File: src/rtl/binary_window_builder_pkg.sv
// Shared window definitions for the binary window builder and the median stage it feeds.
// Latency: n/a (constants, types and a helper function only).
// Backpressure: n/a.
package binary_window_builder_pkg;

    // Geometry of the 3x3 binary neighbourhood.
    localparam int WIN_ROWS     = 3;
    localparam int WIN_COLS     = 3;
    localparam int WIN_BITS     = WIN_ROWS * WIN_COLS;

    typedef logic [WIN_BITS-1:0] window_t;

    // Bit index of the tap that is row_back lines and col_back pixels behind
    // the newest accepted pixel.
    function automatic int tap_index(input int row_back, input int col_back);
        return row_back * WIN_COLS + col_back;
    endfunction

    // Named taps: R<lines back>_C<pixels back>. R0_C0 is the newest pixel.
    localparam int TAP_R0_C0 = tap_index(0, 0);
    localparam int TAP_R0_C1 = tap_index(0, 1);
    localparam int TAP_R0_C2 = tap_index(0, 2);
    localparam int TAP_R1_C0 = tap_index(1, 0);
    localparam int TAP_R1_C1 = tap_index(1, 1);
    localparam int TAP_R1_C2 = tap_index(1, 2);
    localparam int TAP_R2_C0 = tap_index(2, 0);
    localparam int TAP_R2_C1 = tap_index(2, 1);
    localparam int TAP_R2_C2 = tap_index(2, 2);

    // Centre of the neighbourhood, the pixel the median result replaces.
    localparam int WIN_CENTER = TAP_R1_C1;

endpackage

File: src/rtl/binary_window_builder_bit_line_delay.sv
// DEPTH-stage 1-bit shift register used as a single image line buffer.
// Latency: dout is the bit written DEPTH enabled cycles earlier (zero after reset).
// Backpressure: none; en low freezes the contents.
module bit_line_delay #(
    parameter int DEPTH = 16
) (
    input  logic clk,
    input  logic reset,
    input  logic en,
    input  logic din,
    output logic dout
);

    logic [DEPTH-1:0] sr;

    generate
        if (DEPTH == 1) begin : g_single
            // Single stage: a plain enabled flop.
            always_ff @(posedge clk or posedge reset) begin
                if (reset) begin
                    sr <= '0;
                end else if (en) begin
                    sr <= din;
                end
            end
        end else begin : g_chain
            // Shift towards the MSB; the MSB is the oldest stored bit.
            always_ff @(posedge clk or posedge reset) begin
                if (reset) begin
                    sr <= '0;
                end else if (en) begin
                    sr <= {sr[DEPTH-2:0], din};
                end
            end
        end
    endgenerate

    assign dout = sr[DEPTH-1];

endmodule

File: src/rtl/binary_window_builder.sv
// Builds registered 3x3 windows from a raster 1-bit pixel stream, flagging in-image windows.
// Latency: window, windowValid and frameDone for a pixel appear one edge after it is accepted.
// Backpressure: none; pixelValid gaps simply freeze all shifting and counting.
module binary_window_builder
    import binary_window_builder_pkg::*;
#(
    parameter int IMG_WIDTH  = 16,
    parameter int IMG_HEIGHT = 16
) (
    input  logic                clk,
    input  logic                reset,
    input  logic                pixelIn,
    input  logic                pixelValid,
    input  logic                sof,
    output logic [WIN_BITS-1:0] windowOut,
    output logic                windowValid,
    output logic                frameDone
);

    localparam int COL_W = (IMG_WIDTH  > 1) ? $clog2(IMG_WIDTH)  : 1;
    localparam int ROW_W = (IMG_HEIGHT > 1) ? $clog2(IMG_HEIGHT) : 1;

    // Wrap points compare against the real dimension, not a power-of-two overflow.
    localparam logic [COL_W-1:0] COL_LAST  = COL_W'(IMG_WIDTH - 1);
    localparam logic [ROW_W-1:0] ROW_LAST  = ROW_W'(IMG_HEIGHT - 1);
    localparam logic [COL_W-1:0] COL_FIRST_FULL = COL_W'(WIN_COLS - 1);
    localparam logic [ROW_W-1:0] ROW_FIRST_FULL = ROW_W'(WIN_ROWS - 1);

    logic [COL_W-1:0] col;
    logic [ROW_W-1:0] row;
    logic [COL_W-1:0] col_cur;
    logic [ROW_W-1:0] row_cur;
    logic [COL_W-1:0] col_nxt;
    logic [ROW_W-1:0] row_nxt;
    logic             col_last_hit;
    logic             row_last_hit;
    logic             in_window;

    logic             tap_r1;
    logic             tap_r2;
    window_t          win;

    // Position of the pixel on the input this cycle; sof forces it to (0,0).
    always_comb begin
        col_cur      = col;
        row_cur      = row;
        if (sof) begin
            col_cur = '0;
            row_cur = '0;
        end
        col_last_hit = (col_cur == COL_LAST);
        row_last_hit = (row_cur == ROW_LAST);
        in_window    = (row_cur >= ROW_FIRST_FULL) && (col_cur >= COL_FIRST_FULL);
        col_nxt      = col_cur + COL_W'(1);
        row_nxt      = row_cur;
        if (col_last_hit) begin
            col_nxt = '0;
            row_nxt = row_last_hit ? '0 : row_cur + ROW_W'(1);
        end
    end

    // Position counters: advance per accepted pixel, or just restart on an idle sof.
    always_ff @(posedge clk or posedge reset) begin
        if (reset) begin
            col <= '0;
            row <= '0;
        end else if (pixelValid) begin
            col <= col_nxt;
            row <= row_nxt;
        end else if (sof) begin
            col <= '0;
            row <= '0;
        end
    end

    // Two chained line buffers supply the pixels one and two lines above.
    bit_line_delay #(
        .DEPTH (IMG_WIDTH)
    ) u_line0 (
        .clk   (clk),
        .reset (reset),
        .en    (pixelValid),
        .din   (pixelIn),
        .dout  (tap_r1)
    );

    bit_line_delay #(
        .DEPTH (IMG_WIDTH)
    ) u_line1 (
        .clk   (clk),
        .reset (reset),
        .en    (pixelValid),
        .din   (tap_r1),
        .dout  (tap_r2)
    );

    // Each row tap shifts into its 3-bit window row; older columns move to higher bits.
    always_ff @(posedge clk or posedge reset) begin
        if (reset) begin
            win <= '0;
        end else if (pixelValid) begin
            win[TAP_R0_C0] <= pixelIn;
            win[TAP_R0_C1] <= win[TAP_R0_C0];
            win[TAP_R0_C2] <= win[TAP_R0_C1];
            win[TAP_R1_C0] <= tap_r1;
            win[TAP_R1_C1] <= win[TAP_R1_C0];
            win[TAP_R1_C2] <= win[TAP_R1_C1];
            win[TAP_R2_C0] <= tap_r2;
            win[TAP_R2_C1] <= win[TAP_R2_C0];
            win[TAP_R2_C2] <= win[TAP_R2_C1];
        end
    end

    // Status pulses are registered alongside the window so they line up with it.
    always_ff @(posedge clk or posedge reset) begin
        if (reset) begin
            windowValid <= 1'b0;
            frameDone   <= 1'b0;
        end else begin
            windowValid <= pixelValid && in_window;
            frameDone   <= pixelValid && col_last_hit && row_last_hit;
        end
    end

    assign windowOut = win;

endmodule

File: config.mk
export PLATFORM = ihp-sg13g2
export DESIGN_NAME = binary_window_builder
export DESIGN_NICKNAME = d
export VERILOG_FILES = /design/src/rtl/binary_window_builder_pkg.sv /design/src/rtl/binary_window_builder_bit_line_delay.sv /design/src/rtl/binary_window_builder.sv
export SDC_FILE = /design/constraint.sdc
export NUM_CORES = 1
export LEC_CHECK = 0
export ABC_AREA = 1
export BUFFER_PORTS_ARGS = -buffer_cell sg13g2_buf_4
export CELL_PAD_IN_SITES_DETAIL_PLACEMENT = 2
export CELL_PAD_IN_SITES_GLOBAL_PLACEMENT = 2
export CORE_ASPECT_RATIO = 0.75
export CORE_UTILIZATION = 45
export CTS_CLUSTER_DIAMETER = 30
export DETAILED_ROUTE_END_ITERATION = 16
export PLACE_DENSITY = 0.87
export SYNTH_ARGS = -nofsm -noshare
export SYNTH_HDL_FRONTEND = slang
export SYNTH_SLANG_ARGS = --single-unit
File: constraint.sdc
create_clock -name clk -period 2.8 [get_ports clk]
set_input_delay 0.56 -clock clk [delete_from_list [all_inputs] [get_ports clk]]
set_output_delay 0.56 -clock clk [all_outputs]
set_load 0.03 [all_outputs]
# Yosys cells after proc, flatten, opt, wreduce, memory -nomap -nowiden
# Index checks and enable logic that the tools add are counted.
# op_classes
add_sub_neg	2
multipliers	0
div	0
n_lt_le_gt_ge	2
eq_ne	2
shifts	0
n_mux	7
bitwise_logic	0
n_reduce_logical	4
# op_table
op	n
two-way mux 4 bit	7
adder 4 x 1 -> 4 bit, second input constant	2
equality test 4 bit, second input constant	2
greater-or-equal comparator 4 x 2 -> 1 bit, second input constant	2
logical AND 1 bit	4
# word_totals
ff_bits	51
latchBits	0
mem_bits_rw	0
romBits	0
output_inout_bits	11
elab_cells	24
memories	0

# Depth between registers and ports, before layout
# Gate-level depths: netlist of the first run.
# depth
depth_word	5
depth_mapped	7
ltp_nobuf	7

# Cells and area by module
# A second synthesis of the first run with hierarchy kept.
# hier_totals
cells_unflattened	207
hier_area_um2	4165.9
# by_module_without_submodules
module	n_inst	cells_each	area_per_inst_um2
bit_line_delay	2	69	1359.0
binary_window_builder	1	69	1447.9

# Worst setup path after synthesis of the first run
# Ideal clock, no wire load.
# synth_timing
path_type	in2reg
startpoint	in pixelValid
endpoint	reg row[3]
setup_ns	0.118
arrival_ns	1.229
setup_slack_ns	1.453
cell_stages	7
path_cell_list	buf_8 > nand3_1 > nor3_2 > nand3_1 > nor2b_2 > nand3_1 > nand2_1
# synth_between
elab_chain_len	1
# synth_lines
item	line	text
start: declaration	binary_window_builder.sv:13	input logic pixelValid,
two-way mux 4 bit	binary_window_builder.sv:67	end else if (pixelValid) begin
end signal: assignment	binary_window_builder.sv:69	row <= row_nxt;
end: declaration	binary_window_builder.sv:30	logic [ROW_W-1:0] row;
# Every way passes these cells.
# A chain may end at the register's enable or synchronous reset.

# Worst setup path after layout of the first run
# layout_timing
startpoint	in pixelValid
endpoint	reg u_line1.sr[4]
# layout_lines
item	line	text
end signal: assignment	binary_window_builder_bit_line_delay.sv:32	sr <= {sr[DEPTH-2:0], din};
end: declaration	binary_window_builder_bit_line_delay.sv:14	logic [DEPTH-1:0] sr;
# No word-level cell between the ends.

==> results of run 1 <==
-- layout make-up --
type / instances / share of cell area [%]
repair buffers: 28 / 8.59
clock inverters: 3 / 0.447
multi-input cells: 72 / 25.1
inverters: 13 / 1.99
clock buffers: 9 / 3.57
flip-flops and latches: 45 / 60.3
-- logic make-up after synthesis --
family	share of synthesized area (%)
compound gates	3.31
xor+xnor	1.32
buf+inv	5.13
flops	67.0
mux	14.9
simple gates	8.33
-- power by group --
group	total (mW)	internal, mW	switching (mW)
Combinational	0.200	0.112	0.0884
Sequential	1.16	1.09	0.0623
Clock	0.256	0.121	0.135
-- stage by stage --
stage	setup WS (ns)	area, sq um	hold slack, ns	util [%]
after floorplan	1.25	3290	0.264	-
after global placement	1.09	3510	0.271	49.6
after detailed placement	1.01	3510	0.282	49.6
after CTS	1.25	3650	0.295	51.7
after global routing	1.18	3650	0.301	51.7
final	1.26	3650	0.290	51.7
-- cells in the mapped netlist --
master,n
a21oi_1,8
xnor2_1,2
o21ai_1,4
nor2b_2,1
nor4_2,1
nor3_2,1
mux2_1,27
and3_1,2
dfrbpq_1,45
buf_8,1
nor2b_1,2
nor2_1,7
buf_1,10
nand4_1,1
inv_1,12
inv_2,1
nand2_1,10
nand3_1,5
xor2_1,1
-- layer usage --
| layer | track usage (%) | vias up | routed length (um) | share of wire [%] |
|---|---|---|---|---|
| Metal5 | 0 | - | 0 | 0 |
| Metal4 | 0 | 0 | 56 | 1.2 |
| Metal3 | 7.85 | 14 | 2060 | 43 |
| Metal2 | 12.6 | 503 | 2720 | 56 |
| Metal1 | - | 555 | - | - |
-- sequential cells by signal, summed over array words and instances, names as in the netlist --
| name | cells |
|---|---|
| windowValid | 1 |
| row | 4 |
| frameDone | 1 |
| u_line0.sr | 16 |
| u_line1.sr | 13 |
| windowOut | 6 |
| col | 4 |
-- worst paths after layout --
path	startpoint	endpoint	slack [ns]	depth (start not counted)
max	pixelValid	u_line1.sr[4]$_DFFE_PP0P_	1.26	6
min	row[3]$_DFF_PP0_	frameDone$_DFF_PP0_	0.29	1
max reg2reg	col[0]$_DFF_PP0_	row[3]$_DFF_PP0_	1.71	6
min reg2reg	row[3]$_DFF_PP0_	frameDone$_DFF_PP0_	0.29	1
max in group asynchronous	reset	windowOut[7]$_DFFE_PP0P_	1.49	5
min in group asynchronous	reset	col[2]$_DFF_PP0_	0.63	2
-- critical path: stages --
cell and delay [ns]:
buf_4 0.08, buf_1 0.18, buf_1 0.21, buf_1 0.23, buf_1 0.21, mux2_1 0.19
==> metrics.md, run 1 <==
| Metric | Value |
|---|---|
| Leakage | `236 nW` |
| Max Slew Vio Count | `0` |
| Worst-margin pin slew | `0.244 ns` |
| Total Routed Length | `4830 um` |
| Crit. End Element | `flop` |
| Starting Density | `46.5%` |
| Setup CP Type | `in -> reg` |
| Multi-input logic area | `916 sq um` |
| Post-route minimum period | `1.54 ns` |
| Core Rows | `19` |
| Antenna Nets Post-Route | `0` |
| Register Area | `2200 sq um` |
| Drt pass-1 iters | `4` |
| Iteration-0 DRC Markers | `47` |
| Final Hold Vio Count | `0` |
| PostCTS Resize Cnt | `0` |
| Vias per Instance | `6.31` |
| Sink Count | `45` |
| Yosys reg bits | `45` |
| Post-CTS setup buffer count | `0` |
| Outcome | `completed` |
| Syn Inst Count | `141` |
| Clk_skew | `0.00449 ns` |
| Largest net degree at the start of global routing | `9` |
| Total negative slack | `0 ns` |
| Routed WL per cell | `28.4 um` |
| Core area | `7070 sq um` |
| CTS tree | `built` |
| Count of cell types in the netlist | `19` |
| Synth Cell Area | `3290 sq um` |
| CTS buffer count | `9` |
| Number of I/O port buffers | `15` |
| Later-pin clock latency in the skew report | `0.23 ns` |
| Fmax | `647 MHz` |
| Final Cycle Share | `55.2%` |
| Gr ovfl total | `0` |
| Hold buffer count at CTS | `0` |
| Power Total | `1.61 mW` |
| Synth top area share | `67.0%` |
| GPL Wtd Cong | `0.465` |
| Crit path max fanout | `8` |
| Placed cells | `158` |
| Post-synthesis sequential area ratio | `67.0%` |
| # IOs | `16` |
| Maximum VDD drop | `1.93 mV` |
| Die width | `134 um` |
| Global-route wire length before repair | `7800 um` |
| Hold Path Class | `reg -> reg` |
| Root Buffer | `buf_4` |
| Max-fanout violation count | `0` |
| Hpwl dp | `3700 um` |
| Initial antenna violation count | `0` |
| Max_cap viols | `0` |
| Yosys top cell by area | `dfrbpq_1` |
| Pwr Density | `441 nW/um^2` |
| # fillers | `397` |
| Fraction of layout cells with a size suffix above 1 | `17.1%` |
| Area grow syn2layout | `11.1%` |
| Synth warn | `1` |
| Vias | `1072` |
| Post-Syn Nets | `146` |
| Final setup fails | `0` |
| Commonest cells after routing, fill and taps aside | `dfrbpq_1 (45), mux2_1 (27), buf_4 (24), inv_1 (15), buf_1 (12)` |
| Die height | `109 um` |
| H-tree depth | `3` |
| Synth area leaders | `dfrbpq_1 (67%), mux2_1 (15%), a21oi_1 (2.2%)` |
| CP required | `2.91 ns` |
| Tapcell Cnt | `0` |
| Clock Tree Buf Depth | `2` |
| Startpoint types | `primary input` |
| N_diodes | `0` |
| Rel. slew slack | `90.3%` |
| Final #Nets | `174` |
| Vias in the first global route | `1177` |
| Worst Path Arrival | `1.66 ns` |
| Clk slew on worst S/H paths | `0.04 ns` |
| Die Area | `14600 sq um` |
| Avg Inst Size Synth | `23.3 sq um` |
| Gr usage total | `4.98%` |
| Most common cell after layout, fill and taps aside | `dfrbpq_1` |
| DRC violations left | `0` |
| Setup repair after global routing missed its margin | `false` |
| Layout Cells excl Fill | `170` |
Power figures use the tool's default switching activity.
==> inputs of run 2 (changes only) <==
- CORE_UTILIZATION: 45 -> 38
- PLACE_DENSITY: 0.87 -> 0.78
- clock period: 2.8 -> 1.4 ns (I/O delays scaled with it)
==> run 2 against run 1 <==
Clock-buffer cell count did not move. Wire length fell by 2.9%. Sequential power grew 99%. Die area is 13% higher. Global-route usage is 0.59 points lower. First-iteration DRC count grew 17%. Sequential share of layout area decreased by 0.15 points. Critical path depth is the same.
==> metrics.md, run 2 (synthesis results as in run 1) <==
| Metric | Value |
|---|---|
| Outcome | `completed (unchanged)` |
| Core area | `8090 sq um (was 7070 sq um)` |
| Multi-input logic area | `916 sq um (unchanged)` |
| Power Total | `3.22 mW (was 1.61 mW)` |
| H-tree depth | `3 (unchanged)` |
| Final Hold Vio Count | `0 (unchanged)` |
| Worst path slowest cell | `nand3_1 (was buf_1)` |
| Hpwl dp | `3660 um (was 3700 um)` |
| PostCTS Resize Cnt | `0 (unchanged)` |
| Pre-CTS WS | `0.0708 ns (was 1.01 ns)` |
| Worst setup margin | `0.296 ns (was 1.26 ns)` |
| Flop-to-flop setup slack | `0.30 ns (was 1.71 ns)` |
| Root Buffer | `buf_4 (unchanged)` |
| Gr ovfl total | `0 (unchanged)` |
| CP required | `1.51 ns (was 2.91 ns)` |
| Most flops, register | `u_line0.sr (unchanged)` |
| Die Area | `16500 sq um (was 14600 sq um)` |
| WHS | `0.250 ns (was 0.290 ns)` |
| Clk slew on worst S/H paths | `0.04 ns (about the same)` |
| Most repeated library cell on the critical path | `nand3_1 (was buf_1)` |
| Setup repair after global routing missed its margin | `false (unchanged)` |
| Worst Path Arrival | `1.21 ns (was 1.66 ns)` |
| Max-fanout violation count | `0 (unchanged)` |
| DRC violations left | `0 (unchanged)` |
| Crit-path cells | `nand3_1 > nor3_2 > nand3_1 > nor2b_2 > nand3_1 > nand2_1 (was buf_4 > buf_1 > buf_1 > buf_1 > buf_1 > mux2_1)` |
| Final #Nets | `175 (was 174)` |
| Global-route wire length before repair | `7980 um (was 7800 um)` |
| RR Endpoint | `row[3]$_DFF_PP0_ (unchanged)` |
| Fmax | `905 MHz` |
| Clock Tree Buf Depth | `2 (unchanged)` |
| Pwr Density | `879 nW/um^2 (was 441 nW/um^2)` |
| Utilization after layout | `45.3% (was 51.7%)` |
| Post-route cell area | `3660 sq um (was 3650 sq um)` |
| Largest net degree at the start of global routing | `9 (unchanged)` |
| Core Rows | `20 (was 19)` |
| Reg2reg start | `col[0]$_DFF_PP0_ (unchanged)` |
| Post-route minimum period | `1.10 ns` |
| N_diodes | `0 (unchanged)` |
| Iteration-0 DRC Markers | `55 (was 47)` |
| Initial antenna violation count | `0 (unchanged)` |
| # fillers | `491 (was 397)` |
| Maximum VDD drop | `4.34 mV (was 1.93 mV)` |
| Max reg flops | `16 (unchanged)` |
| Area grow syn2layout | `11.4% (was 11.1%)` |
| Total Routed Length | `4690 um (was 4830 um)` |
| Layout Cells excl Fill | `171 (was 170)` |
| Hold path endpoint | `u_line0.sr[0]$_DFFE_PP0P_ (was frameDone$_DFF_PP0_)` |
| Max Slew Vio Count | `0 (unchanged)` |
| Max_cap viols | `0 (unchanged)` |
| Tapcell Cnt | `0 (unchanged)` |
| Metal3 WL | `1960 um (was 2060 um)` |
| # IOs | `16 (unchanged)` |
| Later-pin clock latency in the skew report | `0.22 ns (was 0.23 ns)` |
| Most common cell after layout, fill and taps aside | `dfrbpq_1 (unchanged)` |
| Sink Count | `45 (unchanged)` |
| Commonest cells after routing, fill and taps aside | `dfrbpq_1 (45), mux2_1 (27), buf_4 (24), inv_1 (15), buf_1 (12) (unchanged)` |
| Final Cycle Share | `78.9%` |
| Worst-margin pin slew | `0.240 ns (was 0.244 ns)` |
| Clk_skew | `0.00434 ns (was 0.00449 ns)` |
| Vias per Instance | `6.12 (was 6.31)` |
| Number of I/O port buffers | `15 (unchanged)` |
| Hold depth | `2 (was 1)` |
| Wire length on Metal4 | `0 um (was 56 um)` |
| Register Area | `2200 sq um (unchanged)` |
| GPL Wtd Cong | `0.445 (was 0.465)` |
| Drt pass-1 iters | `4 (unchanged)` |
| Post-CTS setup buffer count | `0 (unchanged)` |
| Largest stage delay, worst path | `0.22 ns (was 0.23 ns)` |
| Routed WL per cell | `27.4 um (was 28.4 um)` |
| R2R depth | `6 (unchanged)` |
| Wire length on Metal2 | `2730 um (was 2720 um)` |
| Die height | `116 um (was 109 um)` |
| Total negative slack | `0 ns (unchanged)` |
| Top layer in use | `Metal3 (was Metal4)` |
| CP top delay family | `simple AND/OR/NAND/NOR gates (was buffers and inverters)` |
| Buf/Inv on CP | `0 (was 5)` |
| Leakage | `295 nW (was 236 nW)` |
| Rel. slew slack | `90.4% (was 90.3%)` |
| Fraction of layout cells with a size suffix above 1 | `17.5% (was 17.1%)` |
| Starting Density | `40.7% (was 46.5%)` |
| Crit. End Element | `flop (unchanged)` |
| Die width | `142 um (was 134 um)` |
| Hold Path Class | `in -> reg (was reg -> reg)` |
| Placed cells | `159 (was 158)` |
| CTS buffer count | `9 (unchanged)` |
| Min-delay src | `pixelIn (was row[3]$_DFF_PP0_)` |
| Startpoint types | `flop (was primary input)` |
| Setup CP Type | `reg -> reg (was in -> reg)` |
| Vias | `1046 (was 1072)` |
| Hold buffer count at CTS | `0 (unchanged)` |
| Final setup fails | `0 (unchanged)` |
| Vias in the first global route | `1228 (was 1177)` |
| Gr usage total | `4.39% (was 4.98%)` |
| WP depth | `6 (unchanged)` |
| CTS tree | `built (unchanged)` |
| Antenna Nets Post-Route | `0 (unchanged)` |
| Crit path max fanout | `5 (was 8)` |
| Placed Instance Area | `3520 sq um (was 3510 sq um)` |
-- run 2: cell types whose count changed in the layout (fill, tap and decap cells not counted), sizes merged --
| cell | change |
|---|---|
| buf | +1 |
-- run 2: final cells by class --
cell class	count	area share, %
clock inverters	3	0.446
repair buffers	29	8.82
multi-input cells	72	25.0
flip-flops and latches	45	60.2
clock buffers	9	3.57
inverters	13	1.98
-- run 2: worst max-delay path by stage --
| stage | slack (ns) | start | endpoint |
|---|---|---|---|
| after detailed placement | 0.07 | sof | row[3]$_DFF_PP0_ |
| after floorplan | 0.13 | reset | col[0]$_DFF_PP0_ |
| after global placement | 0.21 | sof | row[3]$_DFF_PP0_ |
| after global routing | 0.20 | col[0]$_DFF_PP0_ | row[3]$_DFF_PP0_ |
| after CTS | 0.28 | col[0]$_DFF_PP0_ | row[3]$_DFF_PP0_ |
| final | 0.30 | col[0]$_DFF_PP0_ | row[3]$_DFF_PP0_ |
-- run 2: routing by layer --
metal,GRT usage [%],vias up
Metal4,0,0
Metal5,0,-
Metal2,10.9,489
Metal3,7.03,0
Metal1,-,557
-- run 2: where the power goes --
part           switching, mW  internal [mW]
sequential             0.124           2.19
clock                  0.263          0.242
combinational          0.177          0.224
-- run 2: worst reg2reg max path: cells and delay by family, from the launching register on --
family | cells | stage delay (ns)
flops | 1 | 0.19
simple gates | 6 | 0.80
==> inputs of run 3 (changes only) <==
- CORE_UTILIZATION: 38 -> 42
- PLACE_DENSITY: 0.78 -> 0.82
- clock period: 1.4 -> 1.11 ns (I/O delays scaled with it)
==> run 3 against run 2 <==
Setup slack got worse by 0.16 ns. Total power up 27%. Clock-buffer cell count stayed put. Via count grew 5.0%. Largest power group unchanged. Largest cell class unchanged. Non-clock buffer count rose by 7. Sequential power grew 26%. Clock power up 29%. Wire length grew 7.8%.
==> metrics.md, run 3 (synthesis results as in run 1) <==
| Metric | Value |
|---|---|
| CTS buffer count | `9 (unchanged)` |
| Final #Nets | `182 (was 175)` |
| Root Buffer | `buf_4 (unchanged)` |
| Clock Tree Buf Depth | `2 (unchanged)` |
| Worst path slowest cell | `dfrbpq_1 (was nand3_1)` |
| Die height | `112 um (was 116 um)` |
| Most common cell after layout, fill and taps aside | `dfrbpq_1 (unchanged)` |
| Clk slew on worst S/H paths | `0.04 ns (about the same)` |
| R2R depth | `5 (was 6)` |
| Area grow syn2layout | `13.6% (was 11.4%)` |
| CP endpoint | `row[0]$_DFF_PP0_ (was row[3]$_DFF_PP0_)` |
| Flop-to-flop setup slack | `0.13 ns (was 0.30 ns)` |
| Drt pass-1 iters | `4 (unchanged)` |
| Final setup fails | `0 (unchanged)` |
| Startpoint types | `flop (unchanged)` |
| Final Cycle Share | `87.9% (was 78.9%)` |
| Outcome | `completed (unchanged)` |
| Worst-margin pin slew | `0.211 ns (was 0.240 ns)` |
| Total negative slack | `0 ns (unchanged)` |
| Crit. End Element | `flop (unchanged)` |
| Core area | `7310 sq um (was 8090 sq um)` |
| Antenna Nets Post-Route | `0 (unchanged)` |
| Leakage | `244 nW (was 295 nW)` |
| Global-route wire length before repair | `8430 um (was 7980 um)` |
| CTS tree | `built (unchanged)` |
| Gr ovfl total | `0 (unchanged)` |
| Hpwl dp | `3810 um (was 3660 um)` |
| Most repeated library cell on the critical path | `buf_1 (was nand3_1)` |
| Die width | `137 um (was 142 um)` |
| Largest net degree at the start of global routing | `9 (unchanged)` |
| Hold buffer count at CTS | `0 (unchanged)` |
| Max_cap viols | `0 (unchanged)` |
| Core Rows | `19 (was 20)` |
| Fraction of layout cells with a size suffix above 1 | `19.1% (was 17.5%)` |
| Maximum VDD drop | `7.17 mV (was 4.34 mV)` |
| WP depth | `5 (was 6)` |
| Commonest cells after routing, fill and taps aside | `dfrbpq_1 (45), mux2_1 (27), buf_4 (24), buf_1 (16), inv_1 (14) (was dfrbpq_1 (45), mux2_1 (27), buf_4 (24), inv_1 (15), buf_1 (12))` |
| Setup CP Type | `reg -> reg (unchanged)` |
| Rel. slew slack | `91.6% (was 90.4%)` |
| Crit-path cells | `nand3_1 > buf_1 > nor4_2 > buf_1 > xor2_1 (was nand3_1 > nor3_2 > nand3_1 > nor2b_2 > nand3_1 > nand2_1)` |
| Critical path launch point | `col[0]$_DFF_PP0_ (unchanged)` |
| Crit path max fanout | `4 (was 5)` |
| Worst Path Arrival | `1.08 ns (was 1.21 ns)` |
| PostCTS Resize Cnt | `0 (unchanged)` |
| Post-route minimum period | `0.975 ns (was 1.10 ns)` |
| H-tree depth | `3 (unchanged)` |
| Die Area | `15300 sq um (was 16500 sq um)` |
| Later-pin clock latency in the skew report | `0.23 ns (was 0.22 ns)` |
| Pwr Density | `1090 nW/um^2 (was 879 nW/um^2)` |
| GPL Wtd Cong | `0.463 (was 0.445)` |
| Vias | `1098 (was 1046)` |
| Setup repair after global routing missed its margin | `false (unchanged)` |
| Gr usage total | `5.14% (was 4.39%)` |
| Vias in the first global route | `1274 (was 1228)` |
| Iteration-0 DRC Markers | `62 (was 55)` |
| Reg2reg start | `col[0]$_DFF_PP0_ (unchanged)` |
| CP top delay family | `buffers and inverters (was simple AND/OR/NAND/NOR gates)` |
| Sink Count | `45 (unchanged)` |
| Max reg flops | `16 (unchanged)` |
| Final Hold Vio Count | `0 (unchanged)` |
| Fmax | `1030 MHz (was 905 MHz)` |
| Number of I/O port buffers | `15 (unchanged)` |
| Clk_skew | `0.00375 ns (was 0.00434 ns)` |
| DRC violations left | `0 (unchanged)` |
| Total Routed Length | `5060 um (was 4690 um)` |
| Routed WL per cell | `28.4 um (was 27.4 um)` |
| RR Endpoint | `row[0]$_DFF_PP0_ (was row[3]$_DFF_PP0_)` |
| Initial antenna violation count | `0 (unchanged)` |
| Starting Density | `45.0% (was 40.7%)` |
| Max-fanout violation count | `0 (unchanged)` |
| Largest stage delay, worst path | `0.19 ns (was 0.22 ns)` |
| Buf/Inv on CP | `2 (was 0)` |
| Max Slew Vio Count | `0 (unchanged)` |
| Vias per Instance | `6.17 (was 6.12)` |
| Tapcell Cnt | `0 (unchanged)` |
| Utilization after layout | `51.1% (was 45.3%)` |
| # IOs | `16 (unchanged)` |
| N_diodes | `0 (unchanged)` |
| Hold Path Class | `in -> reg (unchanged)` |
| CP required | `1.22 ns (was 1.51 ns)` |
| Most flops, register | `u_line0.sr (unchanged)` |
[run 3: power by group]
group | switching, mW | total [mW] | internal [mW]
registers | 0.154 | 2.91 | 2.76
clock network | 0.344 | 0.650 | 0.306
logic | 0.228 | 0.517 | 0.289
[run 3: timing repair]
action                                  4_1_cts  5_1_grt
endpoints found under the hold margin         0        0
endpoints found under the setup margin        0        1
setup buffers                                 0        1
[run 3: layout make-up]
| type | count | area [sq um] |
|---|---|---|
| multi-input combinational | 72 | 916 |
| fill | 422 | 3570 |
| inverter | 13 | 74.4 |
| sequential | 45 | 2200 |
| timing repair buffer | 36 | 394 |
| clock buffer | 9 | 131 |
| clock inverter | 3 | 16.3 |
[run 3: how the worst min path moves through the flow]
stage                          start                         to  slack [ns]  cells past startpoint
global placement    row[3]$_DFF_PP0_        frameDone$_DFF_PP0_        0.27                      1
finish                       pixelIn  u_line0.sr[0]$_DFFE_PP0P_        0.19                      2
global route                 pixelIn  u_line0.sr[0]$_DFFE_PP0P_        0.16                      2
floorplan           row[3]$_DFF_PP0_        frameDone$_DFF_PP0_        0.26                      1
CTS                          pixelIn  u_line0.sr[0]$_DFFE_PP0P_        0.18                      2
detailed placement  row[3]$_DFF_PP0_        frameDone$_DFF_PP0_        0.28                      1
[run 3: routing by layer]
| metal | part of all wire [%] | wire [um] | up-vias | GRT usage [%] |
|---|---|---|---|---|
| Metal2 | 57 | 2900 | 515 | 14.1 |
| Metal3 | 41 | 2090 | 10 | 7.37 |
| Metal4 | 1.3 | 65 | 0 | 0.0936 |
| Metal1 | - | - | 573 | - |
| Metal5 | 0 | 0 | - | 0 |
[run 3: stage by stage]
step / setup WS, ns / cells / instance area [sq um] / power (mW) / hold slack (ns)
finish: 0.135 / 178 / 3740 / 4.08 / 0.190
global route: 0.0106 / 178 / 3740 / 4.26 / 0.161
CTS: 0.127 / 177 / 3730 / 4.13 / 0.176
detailed placement: -0.0146 / 165 / 3580 / 3.46 / 0.280
global placement: 0.0946 / 165 / 3580 / 3.42 / 0.275
floorplan: 0.101 / 141 / 3290 / 3.25 / 0.264
